===== config.mk =====
export PLATFORM = ihp-sg13g2
export DESIGN_NAME = uart_tx_sequencer_flat
export DESIGN_NICKNAME = d
export VERILOG_FILES = /design/src/rtl/uart_tx_sequencer_if.sv /design/src/rtl/uart_tx_sequencer.sv /design/src/flat_wrapper.sv
export SDC_FILE = /design/constraint.sdc
export NUM_CORES = 1
export LEC_CHECK = 0
export BUFFER_PORTS_ARGS = -buffer_cell sg13g2_buf_2
export CAP_MARGIN = 15
export CORE_UTILIZATION = 55
export DETAILED_ROUTE_END_ITERATION = 10
export PLACE_DENSITY = 0.81
export SYNTH_ARGS = -nofsm -noshare
export SYNTH_HDL_FRONTEND = slang
export SYNTH_SLANG_ARGS = --single-unit

===== constraint.sdc =====
create_clock -name clk -period 2.67 [get_ports clk]
set_input_delay 0.4005 -clock clk [delete_from_list [all_inputs] [get_ports clk]]
set_output_delay 0.4005 -clock clk [all_outputs]
set_load 0.01 [all_outputs]

===== src/rtl/uart_tx_sequencer_if.sv =====
// Byte handshake and frame/bit-index outputs between the UART TX sequencer and its users.
// The slave side is the sequencer; the master side supplies bytes and observes the mux feed.
interface uart_tx_sequencer_if;
  logic [7:0]  din;
  logic        din_valid;
  logic        din_ready;
  logic [15:0] frame;
  logic [3:0]  addr;
  logic        busy;
  logic        done;

  modport master (
    output din, din_valid,
    input  din_ready, frame, addr, busy, done
  );

  modport slave (
    input  din, din_valid,
    output din_ready, frame, addr, busy, done
  );
endinterface


===== src/rtl/uart_tx_sequencer.sv =====
// Builds a 16-bit UART frame vector from an accepted byte and steps the mux bit index
// once per baud period; index 15 (always 1) is the idle-line position.
module uart_tx_sequencer #(
  parameter int unsigned DIV        = 5208,
  parameter int unsigned PARITY_EN  = 0,
  parameter int unsigned PARITY_ODD = 0,
  parameter int unsigned STOP_BITS  = 1
) (
  input logic              clk,
  input logic              rst,
  uart_tx_sequencer_if.slave bus
);

  // Index of the final stop bit: start + 8 data + optional parity + stop bits - 1.
  localparam logic [3:0]  LAST     = 4'(8 + PARITY_EN + STOP_BITS);
  localparam logic [15:0] CNT_MAX  = 16'(DIV - 1);
  localparam logic [3:0]  IDLE_IDX = 4'd15;

  typedef enum logic {IDLE, SEND} state_t;

  state_t      state_q, state_d;
  logic [15:0] frame_q, frame_d;
  logic [3:0]  addr_q, addr_d;
  logic [15:0] cnt_q, cnt_d;
  logic        ready_q, ready_d;
  logic        busy_q, busy_d;
  logic        done_q, done_d;
  logic        accept;

  function automatic logic [15:0] build_frame(input logic [7:0] data);
    logic [15:0] f;
    f      = '1;
    f[0]   = 1'b0;
    f[8:1] = data;
    if (PARITY_EN != 0) f[9] = (^data) ^ (PARITY_ODD != 0);
    return f;
  endfunction

  assign accept = bus.din_valid & ready_q;

  always_ff @(posedge clk or posedge rst) begin
    if (rst) begin
      state_q <= IDLE;
      frame_q <= '1;
      addr_q  <= IDLE_IDX;
      cnt_q   <= '0;
      ready_q <= 1'b1;
      busy_q  <= 1'b0;
      done_q  <= 1'b0;
    end else begin
      state_q <= state_d;
      frame_q <= frame_d;
      addr_q  <= addr_d;
      cnt_q   <= cnt_d;
      ready_q <= ready_d;
      busy_q  <= busy_d;
      done_q  <= done_d;
    end
  end

  always_comb begin
    state_d = state_q;
    frame_d = frame_q;
    addr_d  = addr_q;
    cnt_d   = cnt_q;
    ready_d = ready_q;
    busy_d  = busy_q;
    done_d  = 1'b0;

    unique case (state_q)
      IDLE: begin
        if (accept) begin
          frame_d = build_frame(bus.din);
          addr_d  = '0;
          cnt_d   = '0;
          state_d = SEND;
          ready_d = 1'b0;
          busy_d  = 1'b1;
        end
      end
      SEND: begin
        if (cnt_q == CNT_MAX) begin
          cnt_d = '0;
          if (addr_q == LAST) begin
            // Ready rises together with done so a waiting byte starts after a one-cycle idle gap.
            addr_d  = IDLE_IDX;
            state_d = IDLE;
            ready_d = 1'b1;
            busy_d  = 1'b0;
            done_d  = 1'b1;
          end else begin
            addr_d = addr_q + 4'd1;
          end
        end else begin
          cnt_d = cnt_q + 16'd1;
        end
      end
      default: state_d = IDLE;
    endcase
  end

  assign bus.din_ready = ready_q;
  assign bus.frame     = frame_q;
  assign bus.addr      = addr_q;
  assign bus.busy      = busy_q;
  assign bus.done      = done_q;

endmodule


===== src/flat_wrapper.sv =====
// flat-port wrapper written by rule: the top's interface ports become plain ports
module uart_tx_sequencer_flat 
#(
  parameter int unsigned DIV        = 5208,
  parameter int unsigned PARITY_EN  = 0,
  parameter int unsigned PARITY_ODD = 0,
  parameter int unsigned STOP_BITS  = 1
)
  (clk, rst, bus_din, bus_din_valid, bus_din_ready, bus_frame, bus_addr, bus_busy, bus_done);
  uart_tx_sequencer_if bus_i ();
  input logic clk;
  input logic rst;
  input wire logic [$bits(bus_i.din)-1:0] bus_din;
  input wire logic [$bits(bus_i.din_valid)-1:0] bus_din_valid;
  output wire logic [$bits(bus_i.din_ready)-1:0] bus_din_ready;
  output wire logic [$bits(bus_i.frame)-1:0] bus_frame;
  output wire logic [$bits(bus_i.addr)-1:0] bus_addr;
  output wire logic [$bits(bus_i.busy)-1:0] bus_busy;
  output wire logic [$bits(bus_i.done)-1:0] bus_done;
  assign bus_i.din = bus_din;
  assign bus_i.din_valid = bus_din_valid;
  assign bus_din_ready = bus_i.din_ready;
  assign bus_frame = bus_i.frame;
  assign bus_addr = bus_i.addr;
  assign bus_busy = bus_i.busy;
  assign bus_done = bus_i.done;
  uart_tx_sequencer #(.DIV(DIV), .PARITY_EN(PARITY_EN), .PARITY_ODD(PARITY_ODD), .STOP_BITS(STOP_BITS)) u_core (.clk(clk), .rst(rst), .bus(bus_i));
endmodule

==> results.yml, run 1 <==
route:
  viasPerCell: 5.718
  vias: 1298
  wirelength_um: 4830
  remaining_drc_errors: 0
  drtIter0Drc: 82
  ant_nets: 0
  wl_per_cell_um: 21.28
  dr.pass1.iters: 5
finish:
  drive_gt1_share_pct: 17.62
  diodes: 0
  area_growth_pct: 12.70
  finalNonFillerCells: 227
  fill_cells: 248
  nets: 233
  utilization_pct: 63.92
power:
  p_switching_mw: 0.1283
  peakVddDrop_mv: 2.394
  power_frac_comb_pct: 1.7
  intPower_mw: 0.7682
  p_leak_nw: 139.0
  swShare_pct: 14.31
  p_total_mw: 0.8966
  power_density_mw_per_mm2: 267.7
  clockPowerShare_pct: 27.8
  pwr-share-seq_pct: 70.5
placed_design:
  dp.cells: 211
  routabilityCongestion: 0.5336
  port_buffers: 26
  hpwl_um: 3777
logic_synthesis:
  syn_area_sq_mm: 0.002972
  synthCells: 182
  ys_types: 28
  synth_area_leaders: "dfrbpq_1, o21ai_1, inv_1"
  yosysWarnings: 1
  ys_ff_latch: 33
  syn_area_per_cell_sq_um: 16.33
  synth_top_area_cell: "dfrbpq_1"
  synth_top_area_share_pct: 54.40
  ys_seq_area_share_pct: 54.40
die:
  fp.coreArea_sq_mm: 0.005240
  io_pins: 34
  die_area_sq_mm: 0.01177
  num_rows: 19
  die_y_um: 108.5
  start_util_pct: 56.72
  die_x_um: 108.5
  tap_cells: 0
grt:
  antenna_found_initial: 0
  grt_max_degree: 9
  overflow: 0
  grt_pass1_wl_um: 8150
  grt_pass1_vias: 1380
  track_usage_pct: 6.050
timing:
  fmax_mhz: 709.3
  worstMarginPinSlew_ps: 328.5
  finalCriticalPeriod_ps: 1410
  slew_viol_final: 0
  clock_skew_ps: 5.193
  max_slew_margin_pct: 86.90
  tns_ps: 0
  fin_crit_sh_pct: 52.80
  fanout_violations: 0
  rsz0062_at_grt: "no"
  hold_viol_final: 0
  final-setup-viol-count: 0
clocking:
  cts_sinks: 33
  clockBufferDepth: 2
  clk_latency_ps: 210
  clk_pin_slew_ps: 40
  postCtsSetupRepairBufs: 0
  h-tree-depth: 3
  post_cts_resized: 0
  cts-buffers-inserted: 9
  cts_root_buf: "buf_4"
  cts_hold_buf: 0
  cts_tree: "built"
critical_path:
  slowest_stage: "buf_1"
  path_cells: "inv_1 -> a21oi_2 -> or2_1 -> buf_1 -> buf_1 -> buf_1 -> nand2_1 -> o21ai_1"
  slowest_delay_ps: 200
  crit_path_end_kind: "flop"
  reg2regPathDepth: 8
  path_common_cell: "buf_1"
  timing.critical_path.from_type: "flop"
  arrival_ps: 1490
  cp_max_fo: 8
  cp.depth: 8
  cp_num_buf_inv: 4
  cp.required_ps: 2750
  critPathTopFamily: "buffers and inverters"
  crit_type: "reg -> reg"
min_path:
  min_path_cells: 2
  hold_path_class: "reg -> reg"
run:
  cap_violations: 0
status:
  status: "finished clean"
## registers in the layout, indices dropped and copies added (netlist names)
signal	flops
u_core.bus.done	1
u_core.cnt_q	16
u_core.state_q	1
u_core.bus.addr	4
u_core.bus.frame	9
u_core.bus.busy	1
u_core.bus.din_ready	1
## layout make-up
type	count	area, sq um	share of cell area (%)
sequential	33	1617	48.27
multi-input combinational	111	1072	32.02
timing repair buffer	37	315.7	9.426
clock buffer	9	130.6	3.900
inverter	23	125.2	3.738
tie	7	50.80	1.517
clock inverter	7	38.10	1.138
## power by group through the flow
stage / sequential [mW] / clock, mW / combinational (mW)
2_1_floorplan: 0.639 / 0 / 0.00849
3_3_place_gp: 0.639 / 0 / 0.0139
3_5_place_dp: 0.639 / 0 / 0.0146
4_1_cts: 0.632 / 0.257 / 0.0146
5_1_grt: 0.631 / 0.279 / 0.0166
6_report: 0.632 / 0.249 / 0.0151
## worst register-to-register path, stage by stage, from the launching register on
cell and delay (ps):
dfrbpq_1 170, inv_1 70, a21oi_2 180, or2_1 160, buf_1 150, buf_1 200, buf_1 200, nand2_1 110
o21ai_1 50
## per-layer routing
| layer | routed length [um] | up-vias | GRT usage (%) |
|---|---|---|---|
| Metal5 | 0 | - | 0 |
| Metal3 | 2074 | 24 | 9.368 |
| Metal1 | - | 701 | - |
| Metal2 | 2661 | 573 | 15.61 |
| Metal4 | 95 | 0 | 0.08130 |
## per-stage QoR
step	worst slack, ps	hold slack (ps)	area (sq um)
2_1_floorplan	1490	262.5	3016
3_3_place_gp	1191	271.4	3181
3_5_place_dp	1089	276.1	3181
4_1_cts	1266	286.2	3349
5_1_grt	1151	301.7	3349
6_report	1260	287.0	3349
## final timing paths
kind | startpoint | slack (ps) | end
max in group asynchronous | rst | 1600 | u_core.bus.frame[7]
worst max-delay path | u_core.bus.din_ready | 1260 | u_core.bus.frame[5]
min in group asynchronous | rst | 460 | u_core.state_q
worst max register to register | u_core.bus.din_ready | 1260 | u_core.bus.frame[5]
worst min register to register | u_core.bus.frame[1] | 290 | u_core.bus.frame[1]
worst min-delay path | u_core.bus.frame[1] | 290 | u_core.bus.frame[1]
## cells in the mapped netlist (all sizes together)
cell type	instances
buf	14
dfrbpq	33
inv	23
xor2	3
and3	2
a21oi	1
or3	1
mux2	2
nand3	13
nor2b	7
nor4	3
o21ai	27
nand4	8
a21o	4
nand2b	1
nand2	16
and4	2
tiehi	1
xnor2	1
nor3	4
nor2	12
or2	1
and2	3
## cell usage in the layout, fill, tap and decap left out, types with 2 or more instances in the layout
| master | instances |
|---|---|
| inv_1 | 30 |
| o21ai_1 | 27 |
| a21o_1 | 4 |
| nor3_1 | 3 |
| mux2_1 | 2 |
| nand2_1 | 16 |
| nand4_1 | 8 |
| buf_1 | 11 |
| nor2_1 | 12 |
| and3_1 | 2 |
| buf_4 | 9 |
| nor4_1 | 3 |
| xor2_1 | 3 |
| and2_1 | 2 |
| nand3_1 | 13 |
| nor2b_1 | 6 |
| tiehi | 7 |
| buf_2 | 26 |
| dfrbpq_1 | 33 |
## cell families after synthesis
group	after synthesis	synth area share, %
AO/OA/AOI/OAI	32	10.44
XOR/XNOR	4	1.954
AND/OR/NAND/NOR	73	22.47
multiplexers	2	1.221
buffers and inverters	37	9.280
other	1	0.2442
flip-flops	33	54.40
Note: power is estimated with default switching activity, not from simulation.
==> run 2: changes to the inputs <==
- clock period: 2.67 -> 1.4 ns (I/O delays scaled with it)
==> results.yml, run 2 (synthesized netlist as in run 1, its figures left out) <==
status:
  status: "finished clean"
route:
  wl_metal3_um: 2070
  remaining_drc_errors: 0
  vias: 1329
  dr.pass1.iters: 4
  wl_metal2_um: 2866
  viasPerCell: 5.753
  wl_per_cell_um: 21.96
  wirelength_um: 5072
  ant_nets: 0
  drtIter0Drc: 105
  metal4WireLength_um: 136
critical_path:
  endpoint: "u_core.cnt_q[15]"
  path_common_cell: "nand4_1"
  cp.required_ps: 1480
  slowest_stage: "nand4_1"
  reg2reg_slack_ps: 130
  crit_path_end_kind: "flop"
  slowest_delay_ps: 250
  cp-startpoint: "u_core.cnt_q[6]"
  reg2regPathDepth: 5
  r2r-end: "u_core.cnt_q[15]"
  path_cells: "nand4_1 -> nor3_2 -> nand4_1 -> or3_1 -> o21ai_1"
  arrival_ps: 1350
  r2r-start: "u_core.cnt_q[6]"
  crit_type: "reg -> reg"
  timing.critical_path.from_type: "flop"
  cp_max_fo: 6
timing:
  rsz0062_at_grt: "no"
  fmax_mhz: 790.3
  worstMarginPinSlew_ps: 229.6
  hold_viol_final: 0
  clock_skew_ps: 2.216
  finalCriticalPeriod_ps: 1265
  max_slew_margin_pct: 90.84
  slew_viol_final: 0
  fin_crit_sh_pct: 90.38
  final-setup-viol-count: 0
  tns_ps: 0
  fanout_violations: 0
placed_design:
  hpwl_um: 3940
  port_buffers: 26
  routabilityCongestion: 0.5360
  dpl_cell_area_sq_mm: 0.003208
die:
  die_area_sq_mm: 0.01177
  num_rows: 19
  fp.coreArea_sq_mm: 0.005240
  start_util_pct: 56.72
  die_y_um: 108.5
  die_x_um: 108.5
  tap_cells: 0
  io_pins: 34
finish:
  largest_register: "u_core.cnt_q"
  largest_reg_flops: 16
  utilization_pct: 64.72
  mostFrequentLayoutCells: "dfrbpq_1, inv_1, buf_2, o21ai_1, nand2_1"
  drive_gt1_share_pct: 19.05
  nets: 237
  diodes: 0
  fin_area_sq_mm: 0.003391
  area_growth_pct: 14.10
  mostFrequentLayoutCell: "dfrbpq_1"
power:
  peakVddDrop_mv: 5.140
  power_density_mw_per_mm2: 504.5
  p_leak_nw: 134.7
min_path:
  hold_path_class: "in -> reg"
grt:
  track_usage_pct: 6.378
  grt_pass1_wl_um: 8388
  grt_max_degree: 9
  grt_pass1_vias: 1369
  overflow: 0
  use_metal3_pct: 9.487
  gr-max-usage-layer: "Metal2"
  grt_util_metal4_pct: 0
  antenna_found_initial: 0
  grtUsagemetal2_pct: 17.07
clocking:
  h-tree-depth: 3
  clockBufferDepth: 2
  cts_sinks: 33
  cts_root_buf: "buf_4"
  cts-buffers-inserted: 9
  cts_tree: "built"
  cts_hold_buf: 0
  clk_latency_ps: 220
  clk_pin_slew_ps: 40
run:
  cap_violations: 0
run 2: changes by cell type in the layout (fill, tap and decap cells not counted), sizes merged:
cell  change
buf       +4
run 2: critical path, delay by kind of cell, from the launching register on:
kind / cells / cell delay, ps
AO/OA/AOI/OAI: 1 / 50
flip-flops: 1 / 240
AND/OR/NAND/NOR: 4 / 840
run 2: worst min path at each step:
| stage | from | end | cells past startpoint |
|---|---|---|---|
| after floorplan | u_core.bus.frame[1] | u_core.bus.frame[1] | 2 |
| after global placement | u_core.bus.frame[0] | u_core.bus.frame[0] | 2 |
| after detailed placement | u_core.bus.frame[5] | u_core.bus.frame[5] | 2 |
| after CTS | bus_din[4] | u_core.bus.frame[5] | 2 |
| after global routing | bus_din[4] | u_core.bus.frame[5] | 2 |
| final | bus_din[4] | u_core.bus.frame[5] | 2 |
run 2: what timing repair did:
action / CTS / global route
gates resized for setup: 0 / 0
setup endpoints to repair: 0 / 2
setup buffers: 0 / 1
run 2: per-layer routing:
layer	vias up	part of all wire, %
Metal1	711	-
Metal2	591	57
Metal3	27	41
Metal4	0	2.7
Metal5	-	0
run 2: metrics by stage:
step	worst slack [ps]	hold slack [ps]	std cells	power [mW]
final	134.7	129.3	231	1.711
after global placement	208.0	269.7	214	1.247
after CTS	95.94	119.7	230	1.720
after global routing	21.23	107.7	231	1.772
after detailed placement	136.7	277.5	214	1.248
after floorplan	239.7	262.5	188	1.236
run 2: layout make-up:
class,instances,area [sq um]
Clock buffer,9,130.6
Clock inverter,7,38.10
Fill cell,255,1849
Inverter,23,125.2
Multi-Input combinational cell,111,1072
Sequential cell,33,1617
Tie cell,7,50.80
Timing Repair Buffer,41,357.4
run 2: power breakdown:
group,total [mW],switching (mW),internal (mW)
clock,0.475,0.225,0.250
sequential,1.21,0,1.21
combinational,0.0296,0.0195,0.0100
==> run 3: changes to the inputs <==
- CORE_UTILIZATION: 55 -> 31
- PLACE_DENSITY: 0.81 -> not set
- PLACE_DENSITY_LB_ADDON: not set -> 0.25
==> results.yml, run 3 (synthesized netlist as in run 1, its figures left out) <==
status:
  status: "finished clean"
clocking:
  clk_pin_slew_ps: 40
  cts_tree: "built"
  cts_hold_buf: 0
  h-tree-depth: 3
  clk_latency_ps: 220
  cts-buffers-inserted: 9
  post_cts_resized: 0
  clockBufferDepth: 2
  cts_root_buf: "buf_4"
  cts_sinks: 33
  postCtsSetupRepairBufs: 0
route:
  vias: 1298
  drtIter0Drc: 58
  wl_per_cell_um: 21.79
  viasPerCell: 5.547
  dr.pass1.iters: 4
  remaining_drc_errors: 0
  ant_nets: 0
  wirelength_um: 5098
die:
  die_area_sq_mm: 0.01767
  die_y_um: 132.9
  io_pins: 34
  die_x_um: 132.9
  start_util_pct: 32.28
  tap_cells: 0
  num_rows: 25
  fp.coreArea_sq_mm: 0.009208
critical_path:
  cp_max_fo: 6
  crit_path_end_kind: "flop"
  slowest_delay_ps: 240
  critPathTopFamily: "simple AND/OR/NAND/NOR gates"
  cp.required_ps: 1510
  cp.depth: 5
  arrival_ps: 1340
  timing.critical_path.from_type: "flop"
  r2r-end: "u_core.bus.addr[1]"
  reg2regPathDepth: 5
  crit_type: "reg -> reg"
  slowest_stage: "dfrbpq_1"
  cp_num_buf_inv: 0
  path_cells: "and4_2 -> and2_2 -> nand4_1 -> nand2b_1 -> mux2_1"
  r2r-start: "u_core.cnt_q[1]"
  reg2reg_slack_ps: 170
  cp-startpoint: "u_core.cnt_q[1]"
  endpoint: "u_core.bus.addr[1]"
grt:
  grt_max_degree: 9
  antenna_found_initial: 0
  track_usage_pct: 4.224
  overflow: 0
  grt_pass1_vias: 1335
  grt_pass1_wl_um: 8100
power:
  p_leak_nw: 369.1
  clockPowerShare_pct: 28.4
  pwr-share-seq_pct: 69.9
  p_total_mw: 1.725
  power_density_mw_per_mm2: 506.1
  p_switching_mw: 0.2595
  swShare_pct: 15.04
  power_frac_comb_pct: 1.7
  intPower_mw: 1.466
  peakVddDrop_mv: 2.038
timing:
  fin_crit_sh_pct: 87.93
  slew_viol_final: 0
  clock_skew_ps: 4.518
  tns_ps: 0
  finalCriticalPeriod_ps: 1231
  final-setup-viol-count: 0
  fmax_mhz: 812.3
  worstMarginPinSlew_ps: 233.0
  hold_viol_final: 0
  rsz0062_at_grt: "no"
  fanout_violations: 0
  max_slew_margin_pct: 90.71
placed_design:
  routabilityCongestion: 0.5171
  port_buffers: 26
  dp.cells: 218
  hpwl_um: 3899
finish:
  largest_register: "u_core.cnt_q"
  mostFrequentLayoutCell: "dfrbpq_1"
  mostFrequentLayoutCells: "dfrbpq_1, inv_1, o21ai_1, buf_2"
  nets: 240
  finalNonFillerCells: 234
  diodes: 0
  drive_gt1_share_pct: 17.95
  largest_reg_flops: 16
  area_growth_pct: 14.71
min_path:
  hold_path_class: "in -> reg"
run:
  cap_violations: 0
[run 3: cell count changes in the layout (fill, tap and decap cells not counted)]
cell | before | now
buf_1 | 11 | 16
buf_2 | 29 | 27
[run 3: per-layer routing]
metal | global-route usage, % | wire length (um) | up-vias
Metal5 | 0 | 0 | -
Metal1 | - | - | 718
Metal4 | 0 | 35 | 0
Metal2 | 9.423 | 2600 | 570
Metal3 | 7.644 | 2462 | 10
[run 3: cell type report]
cell class                      count  area, sq um
Inverter                           23        125.2
Fill cell                         623         5799
Sequential cell                    33         1617
Clock buffer                        9        130.6
Tie cell                            7        50.80
Timing Repair Buffer               44        375.6
Clock inverter                      7        38.10
Multi-Input combinational cell    111         1072
[run 3: how the worst min path moves through the flow]
stage | startpoint | end | slack [ps] | cells past startpoint
finish | bus_din[4] | u_core.bus.frame[5] | 120 | 2
CTS | bus_din[1] | u_core.bus.frame[2] | 110 | 2
global route | bus_din[1] | u_core.bus.frame[2] | 90 | 2
floorplan | u_core.bus.frame[1] | u_core.bus.frame[1] | 260 | 2
detailed placement | u_core.bus.frame[8] | u_core.bus.frame[8] | 280 | 2
global placement | u_core.bus.frame[8] | u_core.bus.frame[8] | 270 | 2
[run 3: power groups by stage]
| stage | registers, mW | logic, mW | clock network [mW] |
|---|---|---|---|
| after floorplan | 1.22 | 0.0162 | 0 |
| after global placement | 1.22 | 0.0290 | 0 |
| after detailed placement | 1.22 | 0.0293 | 0 |
| after CTS | 1.20 | 0.0295 | 0.505 |
| after global routing | 1.20 | 0.0330 | 0.556 |
| final | 1.21 | 0.0292 | 0.491 |
[run 3: worst register-to-register path, stage delays in order (launching register included)]
cell      delay (ps)
dfrbpq_1         240
and4_2           230
and2_2           130
nand4_1          210
nand2b_1         170
mux2_1           140
[run 3: metrics by stage]
step	cell area [sq um]	hold WS [ps]	setup slack, ps	util [%]
floorplan	3016	262.5	239.7	-
global placement	3241	273.2	204.9	35.19
detailed placement	3241	275.8	178.7	35.19
CTS	3409	114.8	169.4	37.02
global route	3409	92.82	64.75	37.02
finish	3409	123.2	169.0	37.02
